==> src/rtl/key_filter_if.sv <==
// Key filter signal bundle: raw key in, debounced edge pulse and level out.
interface key_filter_if;
    logic key_in;
    logic key_flag;
    logic key_value;

    modport master (output key_in, input key_flag, input key_value);
    modport slave  (input key_in, output key_flag, output key_value);
endinterface

==> src/rtl/key_filter.sv <==
// Debounces an active-low mechanical key: two-flop synchronizer feeding a
// four-state filter FSM that emits a one-cycle flag per accepted edge.
module key_filter #(
    parameter int               CNT_W   = 20,
    parameter logic [CNT_W-1:0] CNT_MAX = 20'd999_999
) (
    input  logic         sys_clk,
    input  logic         sys_rst_n,
    key_filter_if.slave  key_bus
);

    typedef enum logic [1:0] {IDLE, FILT_DN, DOWN, FILT_UP} state_t;

    state_t           state, state_nxt;
    logic             ff1, key_sync;
    logic [CNT_W-1:0] cnt, cnt_nxt;
    logic             flag_q, flag_nxt;
    logic             value_q, value_nxt;
    logic             cnt_done;

    assign cnt_done = (cnt == CNT_MAX - 1'b1);

    always_ff @(posedge sys_clk) begin
        if (!sys_rst_n) begin
            ff1      <= 1'b1;
            key_sync <= 1'b1;
        end else begin
            ff1      <= key_bus.key_in;
            key_sync <= ff1;
        end
    end

    always_ff @(posedge sys_clk) begin
        if (!sys_rst_n) state <= IDLE;
        else            state <= state_nxt;
    end

    always_comb begin
        state_nxt = state;
        case (state)
            IDLE:    if (!key_sync) state_nxt = FILT_DN;
            FILT_DN: if (key_sync) state_nxt = IDLE;
                     else if (cnt_done) state_nxt = DOWN;
            DOWN:    if (key_sync) state_nxt = FILT_UP;
            FILT_UP: if (!key_sync) state_nxt = DOWN;
                     else if (cnt_done) state_nxt = IDLE;
            default: state_nxt = IDLE;
        endcase
    end

    // Counter is zero in stable states and on every state change, so it never wraps.
    always_comb begin
        cnt_nxt   = '0;
        flag_nxt  = 1'b0;
        value_nxt = value_q;
        case (state)
            FILT_DN: if (!key_sync) begin
                if (cnt_done) begin
                    flag_nxt  = 1'b1;
                    value_nxt = 1'b0;
                end else begin
                    cnt_nxt = cnt + 1'b1;
                end
            end
            FILT_UP: if (key_sync) begin
                if (cnt_done) begin
                    flag_nxt  = 1'b1;
                    value_nxt = 1'b1;
                end else begin
                    cnt_nxt = cnt + 1'b1;
                end
            end
            default: ;
        endcase
    end

    always_ff @(posedge sys_clk) begin
        if (!sys_rst_n) begin
            cnt     <= '0;
            flag_q  <= 1'b0;
            value_q <= 1'b1;
        end else begin
            cnt     <= cnt_nxt;
            flag_q  <= flag_nxt;
            value_q <= value_nxt;
        end
    end

    assign key_bus.key_flag  = flag_q;
    assign key_bus.key_value = value_q;

endmodule

==> src/flat_wrapper.sv <==
// flat-port wrapper written by rule: the top's interface ports become plain ports
module key_filter_flat 
#(
    parameter int               CNT_W   = 20,
    parameter logic [CNT_W-1:0] CNT_MAX = 20'd999_999
)
  (sys_clk, sys_rst_n, key_bus_key_in, key_bus_key_flag, key_bus_key_value);
  key_filter_if key_bus_i ();
  input  logic sys_clk;
  input  logic sys_rst_n;
  input wire logic [$bits(key_bus_i.key_in)-1:0] key_bus_key_in;
  output wire logic [$bits(key_bus_i.key_flag)-1:0] key_bus_key_flag;
  output wire logic [$bits(key_bus_i.key_value)-1:0] key_bus_key_value;
  assign key_bus_i.key_in = key_bus_key_in;
  assign key_bus_key_flag = key_bus_i.key_flag;
  assign key_bus_key_value = key_bus_i.key_value;
  key_filter #(.CNT_W(CNT_W), .CNT_MAX(CNT_MAX)) u_core (.sys_clk(sys_clk), .sys_rst_n(sys_rst_n), .key_bus(key_bus_i));
endmodule
==> config.mk <==
export PLATFORM = ihp-sg13g2
export DESIGN_NAME = key_filter_flat
export DESIGN_NICKNAME = d
export VERILOG_FILES = /design/src/rtl/key_filter_if.sv /design/src/rtl/key_filter.sv /design/src/flat_wrapper.sv
export SDC_FILE = /design/constraint.sdc
export NUM_CORES = 1
export LEC_CHECK = 0
export ABC_AREA = 1
export BUFFER_PORTS_ARGS = -buffer_cell sg13g2_buf_4
export CORE_MARGIN = 24
export CORE_UTILIZATION = 43
export DETAILED_ROUTE_END_ITERATION = 6
export HOLD_SLACK_MARGIN = 0.05
export PLACE_DENSITY_LB_ADDON = 0.08
export SLEW_MARGIN = 20
export SYNTH_ARGS = -nofsm -noshare
export SYNTH_HDL_FRONTEND = slang
export SYNTH_SLANG_ARGS = --single-unit
==> constraint.sdc <==
create_clock -name sys_clk -period 4.8 [get_ports sys_clk]
set_clock_uncertainty 0.2 [all_clocks]
set_input_delay 0.24 -clock sys_clk [delete_from_list [all_inputs] [get_ports sys_clk]]
set_output_delay 0.24 -clock sys_clk [all_outputs]
set_load 0.05 [all_outputs]
## Word level (Yosys, flattened, before mapping)

Cells that the tools add are included.

| word-level totals | value |
|---|---|
| word-level logic and storage cells | 43 |
| register bits | 26 |

| operators by class | value |
|---|---|
| add/sub/neg operators | 1 |
| muxes and demuxes | 20 |
| equality and inequality tests | 12 |
| reductions and logical operators | 4 |

Operators by type and width:

| operator | count |
|---|---|
| 2-to-1 mux 20 bit | 3 |
| case mux 20 bit (2 select lines) | 1 |
| adder 20 x 1 -> 20 bit (second input constant) | 1 |
| equality test 20 bit (second input constant) | 1 |
| 2-to-1 mux 2 bit | 6 |
| != test 2 x 1 -> 1 bit (second input constant) | 4 |
| case mux 2 bit (4 select lines) | 1 |
| 2-to-1 mux 1 bit | 7 |
| AND reduction 5 bit | 1 |
| equality test 2 bit (second input constant) | 2 |
| != test 2 bit (second input constant) | 2 |
| case mux 1 bit (2 select lines) | 2 |
| AND reduction 4 bit | 1 |
| != test 3 x 1 -> 1 bit (second input constant) | 1 |
| != test 3 bit (second input constant) | 1 |
| equality test 2 x 1 -> 1 bit (second input constant) | 1 |
| zero test 2 bit | 1 |
| nonzero test 2 bit | 1 |

## Logic depth before layout (Yosys ltp)

Gate-level depths: netlist of the first run.

| depth | value |
|---|---|
| depth in word-level cells | 4 |
| mapped depth | 11 |
| depth with buffers taken out | 11 |

## Worst setup path after synthesis of the first run

No wires, ideal clock.

| timing | value |
|---|---|
| path kind | register -> register |
| from | reg u_core.cnt[0] |
| to | reg u_core.cnt[19] |
| path slack | 2.992 ns |
| library setup time | 0.119 ns |
| data arrival time | 1.489 ns |
| path buffers | 0 |
| stages on the path, launching flop included | 12 |
| required time | 4.481 ns |
| cells stage by stage | dfrbpq_1 -> nand2_2 -> nor3_2 -> nand4_1 -> nor3_2 -> nand4_1 -> nor3_2 -> nand3_1 -> nor3_2 -> nand2_2 -> nand2b_2 -> nor2b_2 |

| between the ends | value |
|---|---|
| word-level cells in the longest chain between the ends | 4 |
| elaborated cells on any way between the ends | 6 |
| those cells by class | add/sub: 1; eq/ne: 1; mux: 4 |

RTL lines:

| item | line | source |
|---|---|---|
| start: declaration | key_filter.sv:16 | `logic [CNT_W-1:0] cnt, cnt_nxt;` |
| start signal: assignment | key_filter.sv:83 | `cnt <= cnt_nxt;` |
| adder 20 x 1 -> 20 bit / equality test 20 bit (equally long branches) | key_filter.sv:62, key_filter.sv:70, key_filter.sv:21 |  |
| 2-to-1 mux 20 bit (*) | key_filter.sv:58, key_filter.sv:66 |  |
| 2-to-1 mux 20 bit, on equally long branches | key_filter.sv:65, key_filter.sv:57 |  |
| case mux 20 bit (2 select lines) (*) | key_filter.sv:56 | `case (state)` |

Mark *: on every way between the ends. The rest lies on a longest branch, timed or not.
A chain may end at the register's enable or synchronous reset.

## Worst setup path after layout of the first run

Same ends and word-level chain as after synthesis.

==> reports/qor.yml, run 1 <==
io_buffers: 4
drt.antenna.violating_nets: 0
h-tree-depth: 2
wl_per_cell_um: 16.32
worstPathArrival_ns: 1.89
layout_commonest_cell: "nor2_1"
ys_warn_count: 1
cts_root_buffer: "buf_4"
max_freq_mhz: 496.1
ir_drop_v: 0.001597
clk_pin_slew_ns: 0.05
pin_count: 5
drc: 0
finalWirelength_mm: 2.790
clock_latency_ns: 0.20
cts_tree: "built"
grt_pass1_vias: 923
ys_ff_latch: 26
antenna_found_initial: 0
fp.dieW_um: 118.7
overflow: 0
grt_use_total_pct: 3.223
setup-tns-final_ns: 0
gp_congestion: 0.4572
yosysTopAreaCellShare_pct: 59.34
start_util_pct: 44.71
crit_path_start_kind: "register"
final_nets: 174
dp_hpwl_mm: 2.144
finish.utilization_pct: 52.61
placed_cells: 161
avgSynthCellArea_um2: 16.38
netlist_instances: 131
netlist_area_mm2: 0.002146
postCtsResizedCells: 0
numCtsBuffers: 5
yosys.area.top_type: "dfrbpq_1"
hold_viol_final: 0
period_minus_slack_ns: 2.016
drt_iter0_markers: 36
worst_slew_pin_slew_ns: 0.3108
power_density_mw_per_mm2: 150.6
syn_to_final_growth_pct: 17.67
endpoint_kind: "register"
path_max_fanout: 4
hold-worst-slack_ns: 0.07760
fin_cells: 171
p_leak_nw: 148.4
hold_path_class: "register to register"
synth.distinct_cells: 20
die_h_um: 118.7
fp-row-count: 18
drv_fanout: 0
netlist_top_cells_area: "dfrbpq_1 (59%), nor2_1 (9.1%), nor3_1 (7.2%)"
mostFrequentLayoutCells: "nor2_1 (27), dfrbpq_1 (26), tiehi (26)"
synth-seq-area-share_pct: 59.34
slew_viol_final: 0
avgViaCountPerCell: 5.129
n_antenna_cell: 0
slew_headroom_pct: 87.60
taps: 0
timing.final.crit_share_pct: 41.99
drive_above_1_share_pct: 10.53
cts.sinks: 26
firstDrtPassIters: 4
fp.coreArea_mm2: 0.004801
setup_viol: 0
cap_viol_max_count: 0
grt_max_degree: 8
critPathKind: "register to register"
grt_pass1_wl_mm: 4.874
route.vias.total: 877
max-clock-path-buffers: 2
required_ns: 4.68
rsz0062_at_grt: "false"
status: "finished clean"
finalPower_mw: 0.3804
die_area_mm2: 0.01408
## repair_timing
action | 4_1_cts | 5_1_grt
hold buffers | 3 | 0
setup buffers | 0 | 0
hold endpoints to repair | 4 | 0
## synthesized netlist by cell type
master and count:
nor2_1 27, dfrbpq_1 26, inv_1 18, nor3_1 17
nand2_1 10, nand3_1 6, nand4_1 4, nor3_2 4
nor2b_1 3, a21oi_1 2, and2_1 2, nand2_2 2
nand2b_1 2, o21ai_1 2, inv_2 1, nand2b_2 1
nor2b_2 1, nor4_1 1, tiehi 1, xor2_1 1
## layout make-up
| class | count | area (µm²) |
|---|---|---|
| Timing Repair Buffer | 8 | 114.3 |
| Inverter | 19 | 105.2 |
| Fill cell | 278 | 2275 |
| Sequential cell | 26 | 1274 |
| Clock buffer | 5 | 72.58 |
| Multi-Input combinational cell | 85 | 760.2 |
| Clock inverter | 2 | 10.89 |
| Tie cell | 26 | 188.7 |
## path summary, 6_finish.rpt
kind | cells past startpoint | slack [ns] | end | startpoint
worst max register to register | 11 | 2.78 | u_core.cnt[19]$_SDFF_PN0_ | u_core.cnt[0]$_SDFF_PN0_
worst min register to register | 1 | 0.08 | u_core.key_sync$_SDFF_PN1_ | u_core.ff1$_SDFF_PN1_
worst min-delay path | 1 | 0.08 | u_core.key_sync$_SDFF_PN1_ | u_core.ff1$_SDFF_PN1_
worst max-delay path | 11 | 2.78 | u_core.cnt[19]$_SDFF_PN0_ | u_core.cnt[0]$_SDFF_PN0_
## report_power, final
group / switching [mW] / internal, mW
registers: 0.000285 / 0.290
clock network: 0.0436 / 0.0397
logic: 0.00352 / 0.00281
total: 0.0474 / 0.333
## stage by stage
step / area [µm²] / setup slack, ns
floorplan: 2328 / 2.992
global placement: 2393 / 2.855
detailed placement: 2393 / 2.792
CTS: 2526 / 2.769
global route: 2526 / 2.552
finish: 2526 / 2.784
## sequential cells by signal, indices dropped and copies added (netlist names)
signal,count
u_core.key_sync,1
u_core.ff1,1
u_core.cnt,20
u_core.state,2
u_core.key_bus.key_value,1
u_core.key_bus.key_flag,1
## cell families after synthesis
kind of cell,count (synthesis),share of synthesized area [%]
XOR/XNOR,1,0.6762
buffers and inverters,19,4.903
other,1,0.3381
AO/OA/AOI/OAI,4,1.691
AND/OR/NAND/NOR,80,33.05
flip-flops,26,59.34
## worst max-delay path: stages, from the launching register on
cell      delay, ns
dfrbpq_1       0.22
nand2_2        0.08
nor3_2         0.13
nand4_1        0.19
nor3_2         0.15
nand4_1        0.23
nor3_2         0.16
nand3_1        0.17
nor3_2         0.16
nand2_2        0.08
nand2b_2       0.04
nor2b_2        0.09
## per-layer routing
layer / global-route usage [%] / wire (µm) / share of wire [%] / vias to the layer above
Metal5: 0 / 0 / 0 / -
Metal2: 7.881 / 1509 / 54 / 374
Metal1: - / - / - / 499
Metal4: 0 / 26 / 0.93 / 0
Metal3: 5.309 / 1255 / 45 / 4
(Power assumes the default switching activity.)
==> run 2, diff against run 1 <==
==> constraint.sdc (replaced) <==
create_clock -name sys_clk -period 2.01 [get_ports sys_clk]
set_clock_uncertainty 0.2 [all_clocks]
set_input_delay 0.1005 -clock sys_clk [delete_from_list [all_inputs] [get_ports sys_clk]]
set_output_delay 0.1005 -clock sys_clk [all_outputs]
set_load 0.05 [all_outputs]
==> run 2 against run 1 <==
  * Final area rose by 2.4%
  * Flip-flop and latch count stayed put
  * Clock power grew 140%
  * Worst hold slack worse by 0.0058 ns
  * Cell count up 5.3%
  * Largest cell class unchanged
  * Maximum frequency rose by 2.6%
  * Global-route usage decreased by 0.088 points
  * Clock-buffer cell count unchanged
  * Die area did not move
  * Largest power group unchanged
  * First-iteration DRC count fell by 11%
==> reports/qor.yml, run 2 (synthesis gave the netlist of run 1 again) <==
syn_to_final_growth_pct: 20.46
numCtsBuffers: 5  # unchanged
n_antenna_cell: 0  # unchanged
drive_above_1_share_pct: 11.11  # +0.58 points
required_ns: 1.89  # -2.79 ns
holdPathStages: 1  # unchanged
wl_per_cell_um: 15.86  # -2.8%
cap_viol_max_count: 0  # unchanged
setup-tns-final_ns: 0  # unchanged
layout_commonest_cell: "nor2_1"
setup_ws_ns: 0.04558  # -2.739 ns
antenna_found_initial: 0  # unchanged
grt_pass1_vias: 887  # -3.9%
mostFrequentLayoutCells: "nor2_1 (27), tiehi (26), dfrbpq_1 (24)"
finish.utilization_pct: 53.85  # +1.2 points
timing.final.crit_share_pct: 97.73  # +56 points
post-place-ws_ns: 0.07129  # -2.721 ns
path_max_fanout: 4  # unchanged
gp_congestion: 0.4572  # unchanged
taps: 0  # unchanged
period_minus_slack_ns: 1.964  # -0.05118 ns
largestRegisters: "u_core.cnt: 20 flops, u_core.state: 2 flops"
drt_iter0_markers: 32  # -11%
drv_fanout: 0  # unchanged
max_freq_mhz: 509.1  # +2.6%
pwr-share-clk_pct: 22.1  # +0.2 points
dp_hpwl_mm: 2.163  # +0.88%
slew_headroom_pct: 87.37  # -0.23 points
power_density_mw_per_mm2: 351.6  # +130%
slew_viol_final: 0  # unchanged
ir_drop_v: 0.002718  # +70%
cts_tree: "built"
finalWirelength_mm: 2.855  # +2.3%
intPower_mw: 0.7940  # +140%
largest_reg_flops: 20  # unchanged
crit_path_start_kind: "register"
die_area_mm2: 0.01408  # unchanged
status: "finished clean"
overflow: 0  # unchanged
hold_path_class: "register to register"
clock_latency_ns: 0.20  # about the same
grt_pass1_wl_mm: 4.788  # -1.8%
h-tree-depth: 2  # unchanged
final_nets: 183  # +5.2%
grt_use_total_pct: 3.135  # -0.088 points
p_sw_share_pct: 12.64  # +0.18 points
finalPower_mw: 0.9090  # +140%
rsz0062_at_grt: "true"
io_buffers: 4  # unchanged
firstDrtPassIters: 4  # unchanged
fp-row-count: 18  # unchanged
route.vias.total: 898  # +2.4%
worst_slew_pin_slew_ns: 0.3167  # +0.005861 ns
drt.antenna.violating_nets: 0  # unchanged
fp.dieW_um: 118.7  # unchanged
cts_root_buffer: "buf_4"
hold_viol_final: 0  # unchanged
critPathKind: "register to register"
endpoint_kind: "register"
nFillCells: 290  # +4.3%
start_util_pct: 44.71  # unchanged
avgViaCountPerCell: 4.989  # -2.7%
placed_cells: 162  # +0.62%
regMostFlops: "u_core.cnt"
pin_count: 5  # unchanged
clk_pin_slew_ns: 0.05  # about the same
fin_cells: 180  # +5.3%
p_leak_nw: 144.2  # -2.9%
grt_max_degree: 8  # unchanged
fp.coreArea_mm2: 0.004801  # unchanged
power_frac_comb_pct: 1.5  # -0.2 points
power.switching_mw: 0.1149  # +140%
rr_worst_depth: 11  # unchanged
p_seq_share_pct: 76.4  # about the same
drc: 0  # unchanged
setup_viol: 0  # unchanged
max-clock-path-buffers: 2  # unchanged
worstPathArrival_ns: 1.84  # -0.05 ns
cts.sinks: 26  # unchanged
die_h_um: 118.7  # unchanged
==> run 2: metal layers <==
layer	track usage (%)	routed length [µm]	vias to the layer above
Metal5	0	0	-
Metal4	0	31	0
Metal3	5.105	1242	5
Metal2	7.747	1582	375
Metal1	-	-	518
==> run 2: timing repair <==
action                                  CTS  global route
endpoints found under the hold margin     8             0
setup buffers                             0             9
resized for setup                         0             2
endpoints found under the setup margin    0             3
hold buffers                              2             0
==> run 2: cell type report <==
class                   instances  area [µm²]  share of cell area, %
tie cells                      26       188.7                  7.298
clock inverters                 2       10.89                 0.4211
inverters                      19       105.2                  4.070
flip-flops and latches         26        1277                  49.40
clock buffers                   5       72.58                  2.807
repair buffers                 17       170.6                  6.597
multi-input cells              85       760.2                  29.40
==> run 2: worst max-delay path, cell delays in order, from the launching register on <==
cell and delay [ns]:
dfrbpq_2 0.20, nand2_2 0.06, nor3_2 0.13, nand4_1 0.18, nor3_2 0.15, nand4_1 0.19
nor3_2 0.17, nand3_1 0.17, nor3_2 0.18, nand2_2 0.09, nand2b_2 0.04, nor2b_2 0.09
==> run 2: metrics by stage <==
| stage | hold WS, ns | instance area, µm² |
|---|---|---|
| 2_1_floorplan | -0.02621 | 2328 |
| 3_3_place_gp | 0.05781 | 2400 |
| 3_5_place_dp | 0.06340 | 2400 |
| 4_1_cts | 0.07669 | 2517 |
| 5_1_grt | 0.08893 | 2586 |
| 6_report | 0.07183 | 2586 |
==> run 2: path summary, 6_finish.rpt <==
path,startpoint,to,slack [ns]
worst max-delay path,u_core.cnt[1]$_SDFF_PN0_,u_core.cnt[19]$_SDFF_PN0_,0.05
worst min-delay path,u_core.ff1$_SDFF_PN1_,u_core.key_sync$_SDFF_PN1_,0.07
worst max register to register,u_core.cnt[1]$_SDFF_PN0_,u_core.cnt[19]$_SDFF_PN0_,0.05
worst min register to register,u_core.ff1$_SDFF_PN1_,u_core.key_sync$_SDFF_PN1_,0.07
==> run 2: power by group through the flow <==
stage               Sequential (mW)  Clock (mW)  Combinational (mW)
floorplan                     0.703           0             0.00746
detailed placement            0.703           0              0.0106
global route                  0.693       0.233              0.0155
global placement              0.703           0              0.0105
CTS                           0.694       0.209              0.0130
finish                        0.694       0.201              0.0136
